The PDK used here is ASAP7 with modified .lib files: the timing, capacitance and power values were changed, while the .lef, .gds and wire RC files are unchanged. All results below are for the modified .lib, and differ from what the original PDK gives.

==> config.mk <==
export PLATFORM = asap7
export DESIGN_NAME = stack_counter_register
export DESIGN_NICKNAME = d
export VERILOG_FILES = /design/src/rtl/stack_counter_register.sv
export SDC_FILE = /design/constraint.sdc
export NUM_CORES = 1
export LEC_CHECK = 0
export ABC_AREA = 1
export BUFFER_PORTS_ARGS = -buffer_cell BUFx2_ASAP7_75t_R
export CAP_MARGIN = 20
export CELL_PAD_IN_SITES_DETAIL_PLACEMENT = 2
export CELL_PAD_IN_SITES_GLOBAL_PLACEMENT = 2
export CORE_MARGIN = 1
export CORE_UTILIZATION = 35
export CORNER = TC
export DETAILED_ROUTE_END_ITERATION = 12
export PLACE_DENSITY = 0.87
export SYNTH_ARGS = -nofsm -noshare
export SYNTH_HDL_FRONTEND = slang
export SYNTH_SLANG_ARGS = --single-unit
export TC_NLDM_LIB_FILES = /design/modified/asap7sc7p5t_AO_RVT_TT_nldm_211120.lib /design/modified/asap7sc7p5t_INVBUF_RVT_TT_nldm_220122.lib /design/modified/asap7sc7p5t_OA_RVT_TT_nldm_211120.lib /design/modified/asap7sc7p5t_SIMPLE_RVT_TT_nldm_211120.lib /design/modified/asap7sc7p5t_SEQ_RVT_TT_nldm_220123.lib
==> constraint.sdc <==
# times in ps, capacitances in fF
create_clock -name clock -period 339 [get_ports clock]
set_input_delay 33.9 -clock clock [delete_from_list [all_inputs] [get_ports clock]]
set_output_delay 33.9 -clock clock [all_outputs]
set_load 3 [all_outputs]
==> src/rtl/stack_counter_register.sv <==
// Program-counter style register with a small return stack: increment, load,
// call (push return address, jump) and return (pop) with sticky overflow/underflow error.
module stack_counter_register #(
   parameter int WIDTH    = 8,
   parameter int DEPTH    = 4,
   parameter int SATURATE = 0
) (
   input  logic                     clock,
   input  logic                     clear_n,
   input  logic                     increment_signal,
   input  logic                     write_enable,
   input  logic                     call_enable,
   input  logic                     return_enable,
   input  logic                     error_clear,
   input  logic [WIDTH-1:0]         input_data,
   output logic [WIDTH-1:0]         output_data,
   output logic [$clog2(DEPTH):0]   stack_count,
   output logic                     stack_empty,
   output logic                     stack_full,
   output logic                     stack_error
);

   localparam int PW = $clog2(DEPTH);
   localparam int CW = PW + 1;

   typedef enum logic [2:0] {
      OP_IDLE   = 3'd0,
      OP_CALL   = 3'd1,
      OP_RETURN = 3'd2,
      OP_WRITE  = 3'd3,
      OP_INC    = 3'd4
   } op_t;

   // Return addresses always wrap, whatever the increment mode is.
   function automatic logic [WIDTH-1:0] wrap_inc(input logic [WIDTH-1:0] v);
      return v + WIDTH'(1'b1);
   endfunction

   function automatic logic [WIDTH-1:0] mode_inc(input logic [WIDTH-1:0] v);
      if ((SATURATE != 0) && (v == {WIDTH{1'b1}})) begin
         return v;
      end else begin
         return wrap_inc(v);
      end
   endfunction

   logic [WIDTH-1:0] value;
   logic [CW-1:0]    count;
   logic             error_flag;
   logic [WIDTH-1:0] stack_mem [DEPTH];

   op_t              op;
   logic [WIDTH-1:0] value_next;
   logic [CW-1:0]    count_next;
   logic             error_next;
   logic             push_en;
   logic [PW-1:0]    push_idx;
   logic [PW-1:0]    top_idx;
   logic             is_empty;
   logic             is_full;

   assign push_idx = count[PW-1:0];
   assign top_idx  = push_idx - PW'(1'b1);
   assign is_empty = (count == CW'(0));
   assign is_full  = (count == CW'(DEPTH));

   // Single-operation priority decode: lower requests are simply dropped.
   always_comb begin
      op = OP_IDLE;
      if (call_enable) begin
         op = OP_CALL;
      end else if (return_enable) begin
         op = OP_RETURN;
      end else if (write_enable) begin
         op = OP_WRITE;
      end else if (increment_signal) begin
         op = OP_INC;
      end else begin
         op = OP_IDLE;
      end
   end

   // Next value, stack depth and error flag for the decoded operation.
   always_comb begin
      value_next = value;
      count_next = count;
      push_en    = 1'b0;
      error_next = error_flag & ~error_clear;
      case (op)
         OP_CALL: begin
            if (is_full) begin
               error_next = 1'b1;
            end else begin
               push_en    = 1'b1;
               count_next = count + CW'(1'b1);
               value_next = input_data;
            end
         end
         OP_RETURN: begin
            if (is_empty) begin
               error_next = 1'b1;
            end else begin
               count_next = count - CW'(1'b1);
               value_next = stack_mem[top_idx];
            end
         end
         OP_WRITE: begin
            value_next = input_data;
         end
         OP_INC: begin
            value_next = mode_inc(value);
         end
         default: begin
            value_next = value;
         end
      endcase
   end

   // Held value, depth and sticky error, asynchronously cleared.
   always_ff @(posedge clock or negedge clear_n) begin
      if (!clear_n) begin
         value      <= {WIDTH{1'b0}};
         count      <= {CW{1'b0}};
         error_flag <= 1'b0;
      end else begin
         value      <= value_next;
         count      <= count_next;
         error_flag <= error_next;
      end
   end

   // Stack storage has no reset; entries at or above the depth are never read.
   always_ff @(posedge clock) begin
      if (push_en) begin
         stack_mem[push_idx] <= wrap_inc(value);
      end
   end

   assign output_data = value;
   assign stack_count = count;
   assign stack_error = error_flag;
   assign stack_empty = is_empty;
   assign stack_full  = is_full;

endmodule

==> asap7_excerpts/config.mk <==
# Excerpt of asap7/config.mk
# A value set with ?= is a default, which the design's own settings replace.
export DONT_USE_CELLS          = *x1p*_ASAP7* *xp*_ASAP7*
export DONT_USE_CELLS          += SDF* ICG*
export MIN_ROUTING_LAYER       ?= M2
export MIN_CLK_ROUTING_LAYER   ?= M4
export MAX_ROUTING_LAYER       ?= M7
==> asap7_excerpts/tech.lef <==
# Excerpt of asap7/lef/asap7_tech_1x_201209.lef
LAYER M1
  TYPE ROUTING ;
  DIRECTION VERTICAL ;
  PITCH 0.036 ;
  WIDTH 0.018 ;
END M1
LAYER M2
  TYPE ROUTING ;
  DIRECTION HORIZONTAL ;
  WIDTH 0.018 ;
  PITCH 0.045 0.036 ;
END M2
LAYER M3
  TYPE ROUTING ;
  DIRECTION VERTICAL ;
  PITCH 0.036 ;
  WIDTH 0.018 ;
END M3
LAYER M4
  TYPE ROUTING ;
  DIRECTION HORIZONTAL ;
  PITCH 0.048 ;
  WIDTH 0.024 ;
END M4
LAYER M5
  TYPE ROUTING ;
  DIRECTION VERTICAL ;
  PITCH 0.048 ;
  WIDTH 0.024 ;
END M5
LAYER M6
  TYPE ROUTING ;
  DIRECTION HORIZONTAL ;
  PITCH 0.064 ;
  WIDTH 0.032 ;
END M6
LAYER M7
  TYPE ROUTING ;
  DIRECTION VERTICAL ;
  PITCH 0.064 ;
  WIDTH 0.032 ;
  TYPE ROUTING ;
  DIRECTION VERTICAL ;
END M7
# Excerpt of asap7/lef/asap7sc7p5t_28_R_1x_220121a.lef
SITE asap7sc7p5t
  CLASS CORE ;
  SIZE 0.054 BY 0.270 ;
END asap7sc7p5t
==> asap7_excerpts/setRC.tcl <==
# Excerpt of asap7/setRC.tcl
# kohm/um and fF/um, for estimates until the routed wires are extracted.
set_layer_rc -layer M2 -resistance 4.62311E-02 -capacitance 1.84542E-01
set_layer_rc -layer M3 -resistance 3.63251E-02 -capacitance 1.53955E-01
set_layer_rc -layer M4 -resistance 2.03083E-02 -capacitance 1.89434E-01
set_layer_rc -layer M5 -resistance 1.93005E-02 -capacitance 1.71593E-01
set_layer_rc -layer M6 -resistance 1.18619E-02 -capacitance 1.76146E-01
set_layer_rc -layer M7 -resistance 1.25311E-02 -capacitance 1.47030E-01
set_wire_rc -signal -resistance 3.23151E-02 -capacitance 1.73323E-01
set_wire_rc -clock -resistance 5.13971E-02 -capacitance 1.44549E-01
==> asap7_excerpts/modified/cells.lib <==
/* modified .lib (not the original values) */
/* Excerpt of the modified library that the flow read. It holds, for a selection of cell families,
   the type with the most instances after synthesis of run 1. Some cells of the worst setup path
   after layout of run 1 are included. Delay tables are given for some arcs of that path, cut to the
   rows and columns near its slews and loads. The other tables are samples, cut to their first index
   points. Units and nominal conditions, the same in each file, are given once. Everything else is
   left out. */
/* /design/modified/asap7sc7p5t_AO_RVT_TT_nldm_211120.lib (modified) */
library (asap7sc7p5t_AO_RVT_TT_nldm_211120) {
  delay_model : table_lookup;
  capacitive_load_unit (1,ff);
  leakage_power_unit : "1pW";
  time_unit : "1ps";
  voltage_unit : "1V";
  nom_voltage : 0.7;
  lu_table_template (delay_template_7x7_x1) {
    variable_1 : input_net_transition;
    variable_2 : total_output_net_capacitance;
  }
  cell (AO21x1_ASAP7_75t_R) {
    area : 0.08748;
    leakage_power () {
      value : 137.106;
    }
    pin (Y) {
      direction : output;
      function : "(A1 * A2) + (B)";
      max_capacitance : 46.08;
      timing () {
        related_pin : "A1";
        timing_sense : positive_unate;
        timing_type : combinational;
        cell_rise (delay_template_7x7_x1) {
          index_1 ("5, 10");
          index_2 ("0.72, 1.44");
          values ( \
            "25.7476, 30.8012", \
            "27.4585, 32.5096" \
          );
        }
      }
    }
    pin (A1) {
      direction : input;
      capacitance : 0.572706;
    }
    pin (A2) {
      direction : input;
      capacitance : 0.587121;
    }
    pin (B) {
      direction : input;
      capacitance : 0.587859;
    }
  }
}
/* /design/modified/asap7sc7p5t_INVBUF_RVT_TT_nldm_220122.lib (modified) */
library (asap7sc7p5t_INVBUF_RVT_TT_nldm_211120) {
  lu_table_template (delay_template_7x7_x1) {
    variable_1 : input_net_transition;
    variable_2 : total_output_net_capacitance;
  }
  cell (BUFx3_ASAP7_75t_R) {
    area : 0.08748;
    pin (Y) {
      direction : output;
      function : "A";
      max_capacitance : 92.16;
      timing () {
        related_pin : "A";
        timing_sense : positive_unate;
        timing_type : combinational;
        cell_rise (delay_template_7x7_x1) {
          index_1 ("40, 80");
          index_2 ("1.44, 2.88");
          values ( \
            "42.7973, 46.8752", \
            "54.5811, 58.881" \
          );
        }
      }
    }
    pin (A) {
      direction : input;
      capacitance : 0.730324;
    }
  }
  cell (BUFx6f_ASAP7_75t_R) {
    area : 0.1458;
    leakage_power () {
      value : 892.213;
    }
    pin (Y) {
      direction : output;
      function : "A";
      max_capacitance : 184.32;
    }
    pin (A) {
      direction : input;
      capacitance : 1.39533;
    }
  }
  cell (INVx1_ASAP7_75t_R) {
    area : 0.04374;
    leakage_power () {
      value : 111.015;
    }
    pin (Y) {
      direction : output;
      function : "!A";
      max_capacitance : 46.08;
      timing () {
        related_pin : "A";
        timing_sense : negative_unate;
        timing_type : combinational;
        cell_rise (delay_template_7x7_x1) {
          index_1 ("5, 10");
          index_2 ("0.72, 1.44, 2.88");
          values ( \
            "7.39065, 10.5301, 16.6658", \
            "9.30832, 12.429, 18.5248" \
          );
        }
      }
    }
    pin (A) {
      direction : input;
      capacitance : 0.582732;
    }
  }
}
/* /design/modified/asap7sc7p5t_OA_RVT_TT_nldm_211120.lib (modified) */
library (asap7sc7p5t_OA_RVT_TT_nldm_211120) {
  lu_table_template (delay_template_7x7_x1) {
    variable_1 : input_net_transition;
    variable_2 : total_output_net_capacitance;
  }
  power_lut_template (power_template_7x7_x1) {
    variable_1 : input_transition_time;
    variable_2 : total_output_net_capacitance;
  }
  cell (OA21x2_ASAP7_75t_R) {
    area : 0.10206;
    leakage_power () {
      value : 353.866;
    }
    pin (Y) {
      direction : output;
      function : "(A1 * B) + (A2 * B)";
      max_capacitance : 92.16;
      timing () {
        related_pin : "A1";
        timing_sense : positive_unate;
        timing_type : combinational;
        cell_rise (delay_template_7x7_x1) {
          index_1 ("5, 10, 20");
          index_2 ("1.44, 2.88, 5.76");
          values ( \
            "29.6592, 34.8449, 43.8455", \
            "31.7978, 36.9799, 45.9694", \
            "36.4524, 41.5559, 50.5612" \
          );
        }
      }
      internal_power () {
        related_pin : "B";
        when : "(!A1 * A2)";
        rise_power (power_template_7x7_x1) {
          index_1 ("5, 10, 20");
          index_2 ("1.44, 2.88, 5.76");
          values ( \
            "0.26603, 0.278885, 0.291929", \
            "0.260358, 0.272826, 0.286203", \
            "0.253949, 0.259721, 0.274249" \
          );
        }
      }
    }
    pin (A1) {
      direction : input;
      capacitance : 0.565778;
    }
    pin (A2) {
      direction : input;
      capacitance : 0.596589;
    }
    pin (B) {
      direction : input;
      capacitance : 0.584107;
    }
  }
}
/* /design/modified/asap7sc7p5t_SIMPLE_RVT_TT_nldm_211120.lib (modified) */
library (asap7sc7p5t_SIMPLE_RVT_TT_nldm_211120) {
  lu_table_template (delay_template_7x7_x1) {
    variable_1 : input_net_transition;
    variable_2 : total_output_net_capacitance;
  }
  power_lut_template (power_template_7x7_x1) {
    variable_1 : input_transition_time;
    variable_2 : total_output_net_capacitance;
  }
  cell (AND2x2_ASAP7_75t_R) {
    area : 0.08748;
    leakage_power () {
      value : 314.551;
    }
    pin (Y) {
      direction : output;
      function : "(A * B)";
      max_capacitance : 92.16;
      timing () {
        related_pin : "A";
        timing_sense : positive_unate;
        timing_type : combinational;
        cell_rise (delay_template_7x7_x1) {
          index_1 ("5, 10, 20");
          index_2 ("1.44, 2.88, 5.76");
          values ( \
            "31.9832, 37.8809, 48.1275", \
            "33.9769, 39.8568, 50.1429", \
            "37.7766, 43.6463, 53.9062" \
          );
        }
      }
    }
    pin (A) {
      direction : input;
      capacitance : 0.608991;
    }
    pin (B) {
      direction : input;
      capacitance : 0.663166;
    }
  }
  cell (NAND2x1_ASAP7_75t_R) {
    area : 0.08748;
    leakage_power () {
      value : 169.698;
    }
    pin (Y) {
      direction : output;
      function : "(!A) + (!B)";
      max_capacitance : 46.08;
      timing () {
        related_pin : "A";
        timing_sense : negative_unate;
        timing_type : combinational;
        cell_rise (delay_template_7x7_x1) {
          index_1 ("10, 20");
          index_2 ("0.72, 1.44, 2.88");
          values ( \
            "11.3669, 14.2448, 19.6612", \
            "14.8057, 17.6292, 23.1128" \
          );
        }
        cell_fall (delay_template_7x7_x1) {
          index_1 ("20, 40");
          index_2 ("0.72, 1.44, 2.88");
          values ( \
            "9.9985, 12.3524, 16.5324", \
            "12.4291, 15.3306, 20.2167" \
          );
        }
      }
      timing () {
        related_pin : "B";
        timing_sense : negative_unate;
        timing_type : combinational;
        cell_rise (delay_template_7x7_x1) {
          index_1 ("10, 20");
          index_2 ("0.72, 1.44, 2.88, 5.76");
          values ( \
            "9.55228, 12.3785, 17.8998, 28.7567", \
            "12.5099, 15.7731, 21.2924, 32.1014" \
          );
        }
        cell_fall (delay_template_7x7_x1) {
          index_1 ("5, 10, 20, 40");
          index_2 ("0.72, 1.44, 2.88");
          values ( \
            "6.13096, 8.14018, 12.0519", \
            "7.65511, 9.65803, 13.5496", \
            "9.60285, 12.3223, 16.681", \
            "12.1295, 15.8852, 21.7771" \
          );
        }
      }
      internal_power () {
        related_pin : "B";
        rise_power (power_template_7x7_x1) {
          index_1 ("5, 10");
          index_2 ("0.72, 1.44");
          values ( \
            "0.259819, 0.270155", \
            "0.249598, 0.257695" \
          );
        }
      }
    }
    pin (A) {
      direction : input;
      capacitance : 0.891165;
    }
    pin (B) {
      direction : input;
      capacitance : 0.891298;
    }
  }
  cell (NOR2x1_ASAP7_75t_R) {
    area : 0.08748;
    leakage_power () {
      value : 195.309;
    }
    pin (Y) {
      direction : output;
      function : "(!A * !B)";
      max_capacitance : 46.08;
      timing () {
        related_pin : "A";
        timing_sense : negative_unate;
        timing_type : combinational;
        cell_rise (delay_template_7x7_x1) {
          index_1 ("5, 10");
          index_2 ("0.72, 1.44");
          values ( \
            "13.1995, 17.1897", \
            "15.338, 19.3596" \
          );
        }
      }
    }
    pin (A) {
      direction : input;
      capacitance : 1.11151;
    }
    pin (B) {
      direction : input;
      capacitance : 1.12907;
    }
  }
  cell (OR3x1_ASAP7_75t_R) {
    area : 0.08748;
    leakage_power () {
      value : 132.374;
    }
    pin (Y) {
      direction : output;
      function : "(A) + (B) + (C)";
      max_capacitance : 46.08;
      timing () {
        related_pin : "A";
        timing_sense : positive_unate;
        timing_type : combinational;
        cell_rise (delay_template_7x7_x1) {
          index_1 ("5, 10, 20");
          index_2 ("0.72, 1.44");
          values ( \
            "13.8369, 17.0196", \
            "15.5796, 18.7563", \
            "18.5696, 21.754" \
          );
        }
      }
    }
    pin (A) {
      direction : input;
      capacitance : 0.632915;
    }
    pin (B) {
      direction : input;
      capacitance : 0.591776;
    }
    pin (C) {
      direction : input;
      capacitance : 0.592082;
    }
  }
  cell (TIEHIx1_ASAP7_75t_R) {
    area : 0.04374;
    leakage_power () {
      value : 1.40293;
    }
    pin (H) {
      direction : output;
      function : "1";
    }
  }
  cell (XOR2x2_ASAP7_75t_R) {
    area : 0.16038;
    leakage_power () {
      value : 442.696;
    }
    pin (Y) {
      direction : output;
      function : "(A * !B) + (!A * B)";
      max_capacitance : 92.16;
      timing () {
        related_pin : "A";
        timing_sense : positive_unate;
        timing_type : combinational;
        when : "!B";
        cell_rise (delay_template_7x7_x1) {
          index_1 ("5, 10");
          index_2 ("1.44, 2.88, 5.76");
          values ( \
            "21.9495, 25.672, 32.0518", \
            "23.0989, 26.8189, 33.1986" \
          );
        }
      }
    }
    pin (A) {
      direction : input;
      capacitance : 1.00371;
    }
    pin (B) {
      direction : input;
      capacitance : 1.05951;
    }
  }
}
/* /design/modified/asap7sc7p5t_SEQ_RVT_TT_nldm_220123.lib (modified) */
library (asap7sc7p5t_SEQ_RVT_TT_nldm_220123) {
  lu_table_template (delay_template_7x7) {
    variable_1 : input_net_transition;
    variable_2 : total_output_net_capacitance;
  }
  power_lut_template (passive_power_template_7x1) {
    variable_1 : input_transition_time;
  }
  cell (DFFASRHQNx1_ASAP7_75t_R) {
    area : 0.37908;
    pin (QN) {
      direction : output;
      function : "IQN";
      max_capacitance : 46.08;
      timing () {
        related_pin : "CLK";
        timing_sense : non_unate;
        timing_type : rising_edge;
        cell_rise (delay_template_7x7) {
          index_1 ("40, 80");
          index_2 ("1.44, 2.88, 5.76");
          values ( \
            "83.9144, 94.585, 112.219", \
            "93.7925, 104.463, 122.097" \
          );
        }
      }
    }
    pin (CLK) {
      direction : input;
      capacitance : 0.578624;
    }
    pin (D) {
      direction : input;
      capacitance : 0.702099;
    }
    pin (RESETN) {
      direction : input;
      capacitance : 0.924737;
    }
    pin (SETN) {
      direction : input;
      capacitance : 1.34931;
    }
    ff (IQN,IQNN) {
      clear : "!SETN";
      clocked_on : "CLK";
      next_state : "!D";
      preset : "!RESETN";
    }
  }
  cell (DFFHQNx1_ASAP7_75t_R) {
    area : 0.2916;
    leakage_power () {
      value : 358.39;
    }
    pin (QN) {
      direction : output;
      function : "IQN";
      max_capacitance : 46.08;
    }
    pin (CLK) {
      direction : input;
      capacitance : 0.59342;
      internal_power () {
        when : "(!D * !QN)";
        fall_power (passive_power_template_7x1) {
          index_1 ("5, 10, 20");
          values ( \
            "0.636959, 0.63315, 0.626602" \
          );
        }
      }
    }
    pin (D) {
      direction : input;
      capacitance : 0.698528;
    }
    ff (IQN,IQNN) {
      clocked_on : "CLK";
      next_state : "!D";
    }
  }
}
(results with the modified .lib)
### Cells and area after synthesis of run 1, for the excerpt's cell types

Cells by type:

| library cell | count | total area (µm²) |
|---|---|---|
| NAND2x1 | 148 | 12.947 |
| INVx1 | 43 | 1.881 |
| DFFHQNx1 | 32 | 9.331 |
| OA21x2 | 23 | 2.347 |
| OR3x1 | 20 | 1.750 |
| DFFASRHQNx1 | 12 | 4.549 |
| XOR2x2 | 8 | 1.283 |
| BUFx6f | 8 | 1.166 |
| NOR2x1 | 4 | 0.350 |
| BUFx3 | 3 | 0.262 |
| AND2x2 | 1 | 0.087 |
| AO21x1 | 1 | 0.087 |
| TIEHIx1 | 1 | 0.044 |
| types not in the excerpt (9) | 43 | 5.701 |
| total | 347 | 41.786 |

### Cell delays on the worst setup path of the routed design of run 1

Extracted parasitics: loads include the wires, and delays are computed at the effective capacitance, not at the whole load.

| launch | value |
|---|---|
| path type | flip-flop to flip-flop |
| clock arrival at the launching flip-flop | 109.0 ps |

Arc by arc:

| library cell | pins | transitions | input wire delay (ps) | input slew (ps) | fanout | load (fF) | arc delay (ps) | output arrival (ps) |
|---|---|---|---|---|---|---|---|---|
| DFFASRHQNx1 | CLK to QN | rise to rise | 0.0 | 54.4 | 3 | 4.01 | 104.8 | 213.8 |
| BUFx3 | A to Y | rise to rise | 0.3 | 62.9 | 2 | 2.36 | 52.1 | 266.2 |
| BUFx6f | A to Y | rise to rise | 0.2 | 21.8 | 8 | 10.47 | 42.8 | 309.2 |
| BUFx6f | A to Y | rise to rise | 1.9 | 35.1 | 5 | 7.02 | 44.6 | 355.7 |
| NAND2x1 | A to Y | rise to fall | 0.8 | 26.1 | 1 | 1.42 | 13.1 | 369.6 |
| NAND2x1 | A to Y | fall to rise | 0.3 | 14.3 | 1 | 1.14 | 14.5 | 384.4 |
| NAND2x1 | B to Y | rise to fall | 0.1 | 16.5 | 1 | 1.76 | 12.2 | 396.8 |
| NAND3x1 | A to Y | fall to rise | 0.3 | 22.6 | 1 | 1.39 | 17.4 | 414.4 |
| NAND2x1 | B to Y | rise to fall | 0.2 | 23.6 | 1 | 2.32 | 15.6 | 430.2 |
| NAND3x1 | A to Y | fall to rise | 0.5 | 23.5 | 1 | 0.99 | 15.9 | 446.6 |
| NAND2x1 | B to Y | rise to fall | 0.1 | 21.2 | 1 | 0.96 | 10.6 | 457.4 |
| NAND2x1 | B to Y | fall to rise | 0.1 | 12.1 | 1 | 1.84 | 14.5 | 471.9 |

| end of the path | value |
|---|---|
| data arrival time | 472.3 ps |
| required time | 424.8 ps |
| setup slack | -47.5 ps |

(results with the modified .lib)
==> flow_summary.yaml, run 1 <==
power_and_ir_drop:
  combPwrFrac_pct: 67.1
  internal_power_w: 0.000964
  p_clk_share_pct: 8.2
  power_frac_seq_pct: 24.7
  sw_frac_of_total_pct: 37.5
  power_density_nw_per_um2: 29400
  p_leak_nw: 75.3
  p_sw_w: 0.000577
  peakVddDrop_v: 0.00620
critical_path:
  cp_max_fo: 8
  endpoint: "output_data[3]$_DFFE_PN0P_"
  crit_type: "reg -> reg"
  reg2reg_to: "output_data[3]$_DFFE_PN0P_"
  reg2reg_from: "stack_count[0]$_DFFE_PN0P_"
  worstPathRequired_ps: 425
  r2r_slack_ps: -47
  end_kind: "flop"
  critPathArrivalTime_ps: 472
  critPathLaunchType: "flop"
  r2r_cells: 11
  crit_path_start: "stack_count[0]$_DFFE_PN0P_"
yosys:
  yosysWarnings: 1
  synthesis.area_um2: 41.8
  synth_common_cells: "NAND2x1 (148), INVx1 (43), DFFHQNx1 (32), OA21x2 (23), OR3x1 (20)"
  ys_seq_elements: 44
  ys_seq_area_share_pct: 33.2
  synth_most_common_cell: "NAND2x1"
  synthFlopType: "DFFHQNx1"
  synth_top_area_cell: "NAND2x1"
  synth_area_per_cell_um2: 0.120
  ys_async_sr_fraction_pct: 27.3
  netlist_instances: 347
  synth.top_cells.by_area: "NAND2x1 (31%), DFFHQNx1 (22%), DFFASRHQNx1 (11%)"
  synth.distinct_cells: 22
  yosys.area.top_type_share_pct: 31.0
clock_network:
  clk_latency_ps: 111
  cts.sinks: 44
  numCtsBuffers: 5
  cts-root-buf: "BUFx4"
  cts_tree: "built"
  h-tree-depth: 2
  clk_path_buf_depth: 2
  clk_pin_slew_ps: 55
global_routing:
  grt_pass1_vias: 3321
  grt_max_degree: 17
  grt_pass1_wl_mm: 1.86
  grt_use_total_pct: 9.06
  grt-ovfl-total: 0
floorplanning:
  initial_core_util_pct: 35.6
  row_count: 40
  ios: 29
  die_x_um: 12.9
  fp.dieH_um: 12.9
  core_um2: 117
  design.die.area_um2: 167
outcome:
  violations: "setup timing"
  status: "complete, but fails checks"
timing:
  tightestPinTransition_ps: 126
  timing.fmax_mhz: 2590
  hold_viol: 0
  fin_crit_sh_pct: 114
  skew_ps: 11.7
  rsz0062_at_grt: "yes"
  worst_slack_ps: -47.5
  period_needed_ps: 386
  slew_violations: 0
  setup_viol: 24
  slew_headroom_pct: 60.8
flow_run:
  drv_cap: 0
place:
  place.port_buffers: 28
  routabilityCongestion: 0.533
  dp_hpwl_um: 662
  pre_cts_ws_ps: 0.00447
finish:
  area_growth_pct: 25.4
  diodes: 0
  layout.nets: 454
  drive_gt1_share_pct: 34.8
  fin_util_pct: 44.7
detailed_routing:
  routed-via-count: 3327
  wl_mm: 1.37
  drc: 0
  wl_m3_um: 743
  wire_per_inst_um: 2.63
  wl_m4_um: 78
  drtPass1Iterations: 3
  wl_m2_um: 514
  ant_nets: 0
  vias_per_cell: 6.40
  drtIter0Drc: 25
worst_hold_path:
  hold_path.class: "in -> reg"
  holdPathStages: 8
## kinds of logic (layout without fill, tap and decap cells)
group / count (synthesis) / in the layout / synth area share, %
XOR/XNOR: 8 / 8 / 3.07
other: 1 / 12 / 0.105
AND/OR/NAND/NOR: 195 / 197 / 44.6
buffers and inverters: 64 / 144 / 10.2
flip-flops: 44 / 44 / 33.2
AO/OA/AOI/OAI: 35 / 35 / 8.90
## layer usage
| layer | track usage [%] | share of wire [%] | vias to the layer above |
|---|---|---|---|
| M6 | 0 | 0 | 0 |
| M3 | 21.0 | 54 | 174 |
| M4 | 1.88 | 5.7 | 28 |
| M2 | 18.6 | 38 | 1900 |
| M5 | 2.06 | 2.1 | 0 |
| M7 | 0 | 0 | - |
| M1 | - | - | 1225 |
## worst min-delay path by stage
stage | start | end
2_1_floorplan | clear_n | output_data[0]$_DFFE_PN0P_
3_3_place_gp | clear_n | stack_count[2]$_DFFE_PN0P_
3_5_place_dp | clear_n | stack_count[2]$_DFFE_PN0P_
4_1_cts | input_data[7] | output_data[7]$_DFFE_PN0P_
5_1_grt | input_data[7] | output_data[7]$_DFFE_PN0P_
6_report | input_data[7] | output_data[7]$_DFFE_PN0P_
## stage by stage
stage	instance area, um^2	power [W]	TNS, ps	hold WS [ps]	std cells
floorplan	42.3	0.00104	0	7.45	358
global placement	46.2	0.00114	0	57.8	467
detailed placement	46.2	0.00116	0	58.7	467
CTS	51.1	0.00143	-258	6.73	513
global route	52.4	0.00158	-745	6.65	520
finish	52.4	0.00154	-489	6.19	520
## layout by cell type (no fill, tap or decap)
| master | instances |
|---|---|
| OR3x1 | 18 |
| NOR2x2 | 1 |
| BUFx6f | 14 |
| AO21x1 | 1 |
| INVx2 | 13 |
| OA21x2 | 23 |
| DFFHQNx1 | 32 |
| BUFx4 | 6 |
| AND2x2 | 1 |
| NOR2x1 | 4 |
| INVx5 | 1 |
| BUFx2 | 41 |
| INVx3 | 2 |
| BUFx3 | 27 |
| NAND3x1 | 19 |
| DFFASRHQNx1 | 12 |
| INVx4 | 2 |
| BUFx12f | 3 |
| NAND2x2 | 6 |
| INVx6 | 1 |
| NAND2x1 | 144 |
| TIEHIx1 | 12 |
| OAI21x1 | 11 |
| INVx1 | 34 |
| XOR2x2 | 8 |
| OR3x2 | 4 |
## worst max-delay path, stage by stage (launching register included)
cell	delay [ps]
DFFASRHQNx1	105
BUFx3	52
BUFx6f	43
BUFx6f	45
NAND2x1	13
NAND2x1	15
NAND2x1	12
NAND3x1	17
NAND2x1	16
NAND3x1	16
NAND2x1	11
NAND2x1	14
## sequential cells by signal (all words and copies together), names as in the netlist
| signal | cells |
|---|---|
| output_data | 8 |
| stack_count | 3 |
| stack_error | 1 |
| stack_mem | 32 |
## what timing repair did
action / 4_1_cts / 5_1_grt
gates cloned: 3 / 0
pin swaps: 11 / 10
endpoints found under the hold margin: 23 / 0
setup buffers: 13 / 7
hold buffers: 22 / 0
gates resized for setup: 34 / 23
endpoints found under the setup margin: 24 / 40
## power by group through the flow
stage | clock, W | combinational (W) | sequential (W)
2_1_floorplan | 0 | 0.000668 | 0.000375
3_3_place_gp | 0 | 0.000756 | 0.000385
3_5_place_dp | 0 | 0.000771 | 0.000387
4_1_cts | 0.000125 | 0.000928 | 0.000373
5_1_grt | 0.000132 | 0.00106 | 0.000384
6_report | 0.000127 | 0.00103 | 0.000381
## cell type report
cell class	instances	area, um^2
multi-input cells	240	24.1
fillers	759	64.8
flip-flops and latches	44	13.9
well taps	80	2.33
tie cells	12	0.525
repair buffers	85	8.18
clock inverters	2	0.160
inverters	51	2.62
clock buffers	6	0.612
Power figures use the tool's default switching activity.
==> inputs of run 2 (changes only) <==
--- a/config.mk
+++ b/config.mk
@@ -5,16 +5,16 @@
 export SDC_FILE = /design/constraint.sdc
 export NUM_CORES = 1
 export LEC_CHECK = 0
-export ABC_AREA = 1
 export BUFFER_PORTS_ARGS = -buffer_cell BUFx2_ASAP7_75t_R
 export CAP_MARGIN = 20
 export CELL_PAD_IN_SITES_DETAIL_PLACEMENT = 2
 export CELL_PAD_IN_SITES_GLOBAL_PLACEMENT = 2
-export CORE_MARGIN = 1
+export CORE_MARGIN = 3
 export CORE_UTILIZATION = 35
 export CORNER = TC
 export DETAILED_ROUTE_END_ITERATION = 12
-export PLACE_DENSITY = 0.87
+export PLACE_DENSITY = 0.86
+export SLEW_MARGIN = 20
 export SYNTH_ARGS = -nofsm -noshare
 export SYNTH_HDL_FRONTEND = slang
 export SYNTH_SLANG_ARGS = --single-unit
(results with the modified .lib)
==> run 2 against run 1 <==
Net effect:
- clock-buffer cell count stayed put
- worst setup slack worse by 33 ps
- global-route usage is 4.0 points lower
- first-iteration DRC count grew to 3.3 times the previous value
- critical endpoint is now output_data[1]$_DFFE_PN0P_
- routed wire length is 11% lower
- sequential share of layout area is 3.7 points higher
- via count is 11% lower
- cell area is 12% lower
- power is 8.5% lower
- core utilization is 2.5 points higher
- sequential cell count stayed put
- clock skew is 3.5 ps higher
- the run still ends with setup timing unresolved
- critical path type unchanged
- largest power group unchanged
==> flow_summary.yaml, run 2 <==
outcome:
  status: "complete, but fails checks"
  violations: "setup timing"
power_and_ir_drop:
  internal_power_w: 0.000955
  p_clk_share_pct: 9.3
  p_sw_w: 0.000455
  combPwrFrac_pct: 63.6
  p_leak_nw: 71.1
  power_frac_seq_pct: 27.2
  peakVddDrop_v: 0.00880
  power_density_nw_per_um2: 30600
  p_total_w: 0.00141
  sw_frac_of_total_pct: 32.3
global_routing:
  gr-usage-m2_pct: 10.8
  grt_max_degree: 29
  m3_usage_pct: 11.4
  grt_use_total_pct: 5.11
  grt.m4_usage_pct: 1.36
  grt_pass1_vias: 2727
  grt-ovfl-total: 0
  grt_pass1_wl_mm: 1.68
  grt-busiest-layer: "M3"
yosys:
  synthFlopType: "DFFHQNx1"
  synthesis.area_um2: 35.6
  ys_seq_area_share_pct: 38.9
  yosysWarnings: 1
  synth.top_cells.by_area: "DFFHQNx1 (26%), DFFASRHQNx1 (13%), NAND2x1 (9.8%)"
  synth_common_cells: "NAND2x1 (40), DFFHQNx1 (32), OA21x2 (32), AO21x1 (25), INVx1 (24)"
  synth.distinct_cells: 36
  netlist_instances: 267
  yosys.area.top_type_share_pct: 26.2
  ys_async_sr_fraction_pct: 27.3
  synth_area_per_cell_um2: 0.134
  synth_most_common_cell: "NAND2x1"
  synth_top_area_cell: "DFFHQNx1"
  ys_seq_elements: 44
timing:
  rsz0062_at_grt: "yes"
  setup_viol: 51
  hold_viol: 0
  tightestPinTransition_ps: 115
  fin_crit_sh_pct: 124
  timing.fmax_mhz: 2380
  holdWs_ps: 4.94
  skew_ps: 15.2
  slew_headroom_pct: 64.1
  period_needed_ps: 420
  worst_slack_ps: -80.9
  slew_violations: 0
critical_path:
  worstPathRequired_ps: 424
  cp_max_fo: 28
  critPathLaunchType: "flop"
  crit_type: "reg -> reg"
  end_kind: "flop"
  critPathArrivalTime_ps: 505
finish:
  mostFrequentLayoutCells: "BUFx2 (39), NAND2x1 (38), OA21x2 (32), DFFHQNx1 (32), AO21x1 (25)"
  largest_reg_flops: 32
  drive_gt1_share_pct: 50.9
  final_common_cell: "BUFx2"
  fillers: 594
  area_growth_pct: 29.2
  regArea_um2: 13.9
  layout.nets: 364
  multiInputGateArea_um2: 19.6
  diodes: 0
  top_register: "stack_mem"
detailed_routing:
  wl_mm: 1.22
  wire_per_inst_um: 2.88
  drtIter0Drc: 83
  drtPass1Iterations: 4
  drc: 0
  ant_nets: 0
  vias_per_cell: 6.98
  routed-via-count: 2947
worst_hold_path:
  hold_path.class: "in -> reg"
floorplanning:
  die_x_um: 16.1
  core_um2: 97.6
  row_count: 36
  design.die.area_um2: 259
  fp.dieH_um: 16.1
  ios: 29
  initial_core_util_pct: 36.5
clock_network:
  clk_latency_ps: 112
  numCtsBuffers: 5
  clk_pin_slew_ps: 91
  cts_tree: "built"
  clk_path_buf_depth: 2
  cts.sinks: 44
  cts-root-buf: "BUFx2"
  h-tree-depth: 2
flow_run:
  drv_cap: 0
place:
  routabilityCongestion: 0.545
  place.port_buffers: 28
  dp_hpwl_um: 638
## run 2: changes by cell type after synthesis, moves of 9 or more
cell     before  now
INVx1        43   24
NAND2x1     148   40
NAND3x1      19    0
OA21x2       23   32
OA211x2       0   16
OR3x1        20    6
AO21x1        1   25
## run 2: worst paths after layout
path | from | slack [ps] | cells past startpoint | end
worst min-delay path | return_enable | 5 | 3 | stack_count[0]$_DFFE_PN0P_
worst min register to register | stack_error$_DFF_PN0_ | 76 | 1 | stack_error$_DFF_PN0_
min in group asynchronous | clear_n | 13 | 4 | output_data[6]$_DFFE_PN0P_
worst max register to register | stack_count[1]$_DFFE_PN0P_ | -81 | 6 | output_data[1]$_DFFE_PN0P_
max in group asynchronous | clear_n | 284 | 4 | output_data[4]$_DFFE_PN0P_
worst max-delay path | stack_count[1]$_DFFE_PN0P_ | -81 | 6 | output_data[1]$_DFFE_PN0P_
## run 2: metrics by stage
stage	std cells	util, %	TNS (ps)	area, um^2	setup WS, ps
final	422	47.2	-2206	46.0	-80.9
after global routing	422	47.2	-2592	46.0	-86.8
after CTS	414	45.8	-1358	44.7	-65.2
after detailed placement	376	40.9	-143	39.9	-13.1
after global placement	376	40.9	-106	39.9	-12.4
after floorplan	278	-	-278	36.5	-26.0
## run 2: critical path, stage by stage (launching register included)
cell         delay, ps
DFFASRHQNx1        117
BUFx5               91
NAND2x1             27
OA211x2             45
OA21x2              34
AO221x1             34
OA21x2              36
## run 2: cell type report
type / count / share of cell area (%)
clock buffers: 6 / 1.49
clock inverters: 2 / 0.253
inverters: 28 / 3.36
tie cells: 12 / 1.14
multi-input cells: 181 / 42.5
repair buffers: 77 / 16.6
flip-flops and latches: 44 / 30.1
well taps: 72 / 4.56
## run 2: power groups by stage
stage,combinational (W),sequential [W],clock (W)
after global routing,0.000920,0.000387,0.000136
after CTS,0.000818,0.000375,0.000130
after global placement,0.000659,0.000380,0
after floorplan,0.000581,0.000378,0
final,0.000897,0.000383,0.000131
after detailed placement,0.000667,0.000381,0
## run 2: logic make-up (layout without fill, tap and decap cells)
family,Yosys count,in the layout,share of synthesized area [%]
flops,44,44,38.9
compound gates,90,91,27.0
other cells,1,12,0.123
xor+xnor,7,7,3.15
simple gates,80,83,21.4
buf+inv,45,113,9.37
## run 2: repair_timing
action / in CTS / in global routing
gates resized for setup: 51 / 16
endpoints found under the setup margin: 43 / 53
pin swaps: 13 / 4
hold buffers: 13 / 0
setup buffers: 14 / 9
endpoints found under the hold margin: 20 / 0
cloned: 4 / 0
## run 2: layer usage
layer	vias to the layer above	routed length (um)
M1	1056	-
M2	1713	450
M3	155	654
M4	23	82
M5	0	28
M6	0	0
M7	-	0
==> inputs of run 3 (changes only) <==
--- a/config.mk
+++ b/config.mk
@@ -5,6 +5,7 @@
 export SDC_FILE = /design/constraint.sdc
 export NUM_CORES = 1
 export LEC_CHECK = 0
+export ABC_AREA = 1
 export BUFFER_PORTS_ARGS = -buffer_cell BUFx2_ASAP7_75t_R
 export CAP_MARGIN = 20
 export CELL_PAD_IN_SITES_DETAIL_PLACEMENT = 2
@@ -13,7 +14,8 @@
 export CORE_UTILIZATION = 35
 export CORNER = TC
 export DETAILED_ROUTE_END_ITERATION = 12
-export PLACE_DENSITY = 0.86
+export PLACE_DENSITY = 0.87
+export RECOVER_POWER = 100
 export SLEW_MARGIN = 20
 export SYNTH_ARGS = -nofsm -noshare
 export SYNTH_HDL_FRONTEND = slang
(results with the modified .lib)
==> run 3 against run 2 <==
Net effect:
- the run still ends with setup timing unresolved
- sequential power about the same
- sequential cell count did not move
- non-clock buffer count up 10
- final cell count is 24% higher
- critical path depth unchanged
- core utilization is 0.66 points lower
- via count is 16% higher
- first-iteration DRC count shrank 35%
- power increased by 12%
- fmax rose by 5.4%
- critical endpoint is now stack_full
- highest routed layer unchanged
==> flow_summary.yaml, run 3 (synthesis gave the netlist of run 1 again) <==
place:
  routabilityCongestion: 0.518
  dp_hpwl_um: 705
  place.port_buffers: 28
  place_area_um2: 45.9
  dp_cells: 462
global_routing:
  grt_pass1_vias: 3216
  grt_pass1_wl_mm: 1.88
  grt-ovfl-total: 0
  grt_use_total_pct: 5.31
  grt_max_degree: 17
flow_run:
  drv_cap: 0
critical_path:
  crit_type: "reg -> out"
  critPathLaunchType: "flop"
  end_kind: "output port"
  cp_max_fo: 4
  worstPathRequired_ps: 305
  critPathArrivalTime_ps: 365
floorplanning:
  core_um2: 114
  design.die.area_um2: 286
  ios: 29
  fp.dieH_um: 16.9
  die_x_um: 16.9
  row_count: 39
  initial_core_util_pct: 36.6
power_and_ir_drop:
  p_clk_share_pct: 7.4
  peakVddDrop_v: 0.00688
  internal_power_w: 0.000989
  power_density_nw_per_um2: 29600
  p_total_w: 0.00157
  sw_frac_of_total_pct: 37.2
  p_sw_w: 0.000585
  combPwrFrac_pct: 68.3
  p_leak_nw: 77.2
  power_frac_seq_pct: 24.2
timing:
  skew_ps: 11.3
  final.setup.tns_ps: -1057
  timing.fmax_mhz: 2510
  rsz0062_at_grt: "yes"
  setup_viol: 45
  holdWs_ps: 12.8
  slew_headroom_pct: 62.2
  slew_violations: 0
  worst_slack_ps: -59.6
  fin_crit_sh_pct: 118
  tightestPinTransition_ps: 121
  period_needed_ps: 399
  hold_viol: 0
finish:
  diodes: 0
  final_common_cell: "NAND2x1"
  layout.nets: 459
  mostFrequentLayoutCells: "NAND2x1 (145), BUFx2 (41), INVx1 (37)"
  finalInstanceArea_um2: 53.1
  largest_reg_flops: 32
  top_register: "stack_mem"
  area_growth_pct: 27.2
  drive_gt1_share_pct: 35.1
  fin_cells: 523
  fillers: 742
clock_network:
  cts.sinks: 44
  clk_path_buf_depth: 2
  clk_latency_ps: 112
  numCtsBuffers: 5
  cts-root-buf: "BUFx4"
  h-tree-depth: 2
  clk_pin_slew_ps: 56
  cts_tree: "built"
detailed_routing:
  routed-via-count: 3412
  drtIter0Drc: 54
  drc: 0
  drtPass1Iterations: 4
  wire_per_inst_um: 2.87
  ant_nets: 0
  wl_mm: 1.50
  vias_per_cell: 6.52
outcome:
  violations: "setup timing"
  status: "complete, but fails checks"
worst_hold_path:
  hold_path.class: "in -> reg"
run 3: layout make-up:
type	instances	area [um^2]	share of cell area, %
multi-input combinational	243	24.4	45.9
inverter	51	2.62	4.94
tie	12	0.525	0.988
timing repair buffer	87	8.76	16.5
tap	78	2.27	4.28
clock buffer	5	0.510	0.960
clock inverter	3	0.160	0.302
sequential	44	13.9	26.1
run 3: critical path, cell delays in order (launching register included):
cell and delay (ps):
DFFASRHQNx1 120, NAND2x2 29, INVx3 13, BUFx6f 31, NAND2x1 10, INVx1 11
BUFx3 37
run 3: metrics by stage:
| stage | setup WS [ps] | util, % |
|---|---|---|
| 2_1_floorplan | 1.00 | - |
| 3_3_place_gp | 5.27 | 40.1 |
| 3_5_place_dp | -1.71 | 40.1 |
| 4_1_cts | -47.5 | 44.8 |
| 5_1_grt | -72.2 | 46.5 |
| 6_report | -59.6 | 46.5 |
run 3: timing repair:
item / in CTS / in global routing
setup endpoints to repair: 30 / 50
hold buffers: 22 / 0
hold endpoints to repair: 24 / 0
setup buffers: 16 / 9
cloned: 2 / 5
pin swaps: 15 / 12
gates resized for setup: 44 / 30
run 3: layer usage:
| layer | global-route usage [%] | routed length, um |
|---|---|---|
| M6 | 0 | 0 |
| M5 | 1.27 | 33 |
| M2 | 10.2 | 531 |
| M7 | 0 | 0 |
| M4 | 1.73 | 108 |
| M3 | 12.2 | 829 |
run 3: worst paths after layout:
| path | end | start | slack, ps | cells after the start |
|---|---|---|---|---|
| min in group asynchronous | output_data[4]$_DFFE_PN0P_ | clear_n | 22 | 4 |
| worst max-delay path | stack_full | stack_count[0]$_DFFE_PN0P_ | -60 | 6 |
| worst min-delay path | output_data[7]$_DFFE_PN0P_ | input_data[7] | 13 | 8 |
| worst min register to register | stack_mem[2][7]$_DFFE_PP_ | stack_mem[2][7]$_DFFE_PP_ | 78 | 3 |
| max in group asynchronous | output_data[0]$_DFFE_PN0P_ | clear_n | 280 | 4 |
| worst max register to register | output_data[6]$_DFFE_PN0P_ | stack_count[0]$_DFFE_PN0P_ | -55 | 11 |
run 3: power groups by stage:
stage,clock (W),sequential (W),combinational (W)
2_1_floorplan,0,0.000375,0.000668
3_3_place_gp,0,0.000385,0.000744
3_5_place_dp,0,0.000387,0.000755
4_1_cts,0.000114,0.000374,0.000943
5_1_grt,0.000120,0.000386,0.00111
6_report,0.000117,0.000382,0.00108
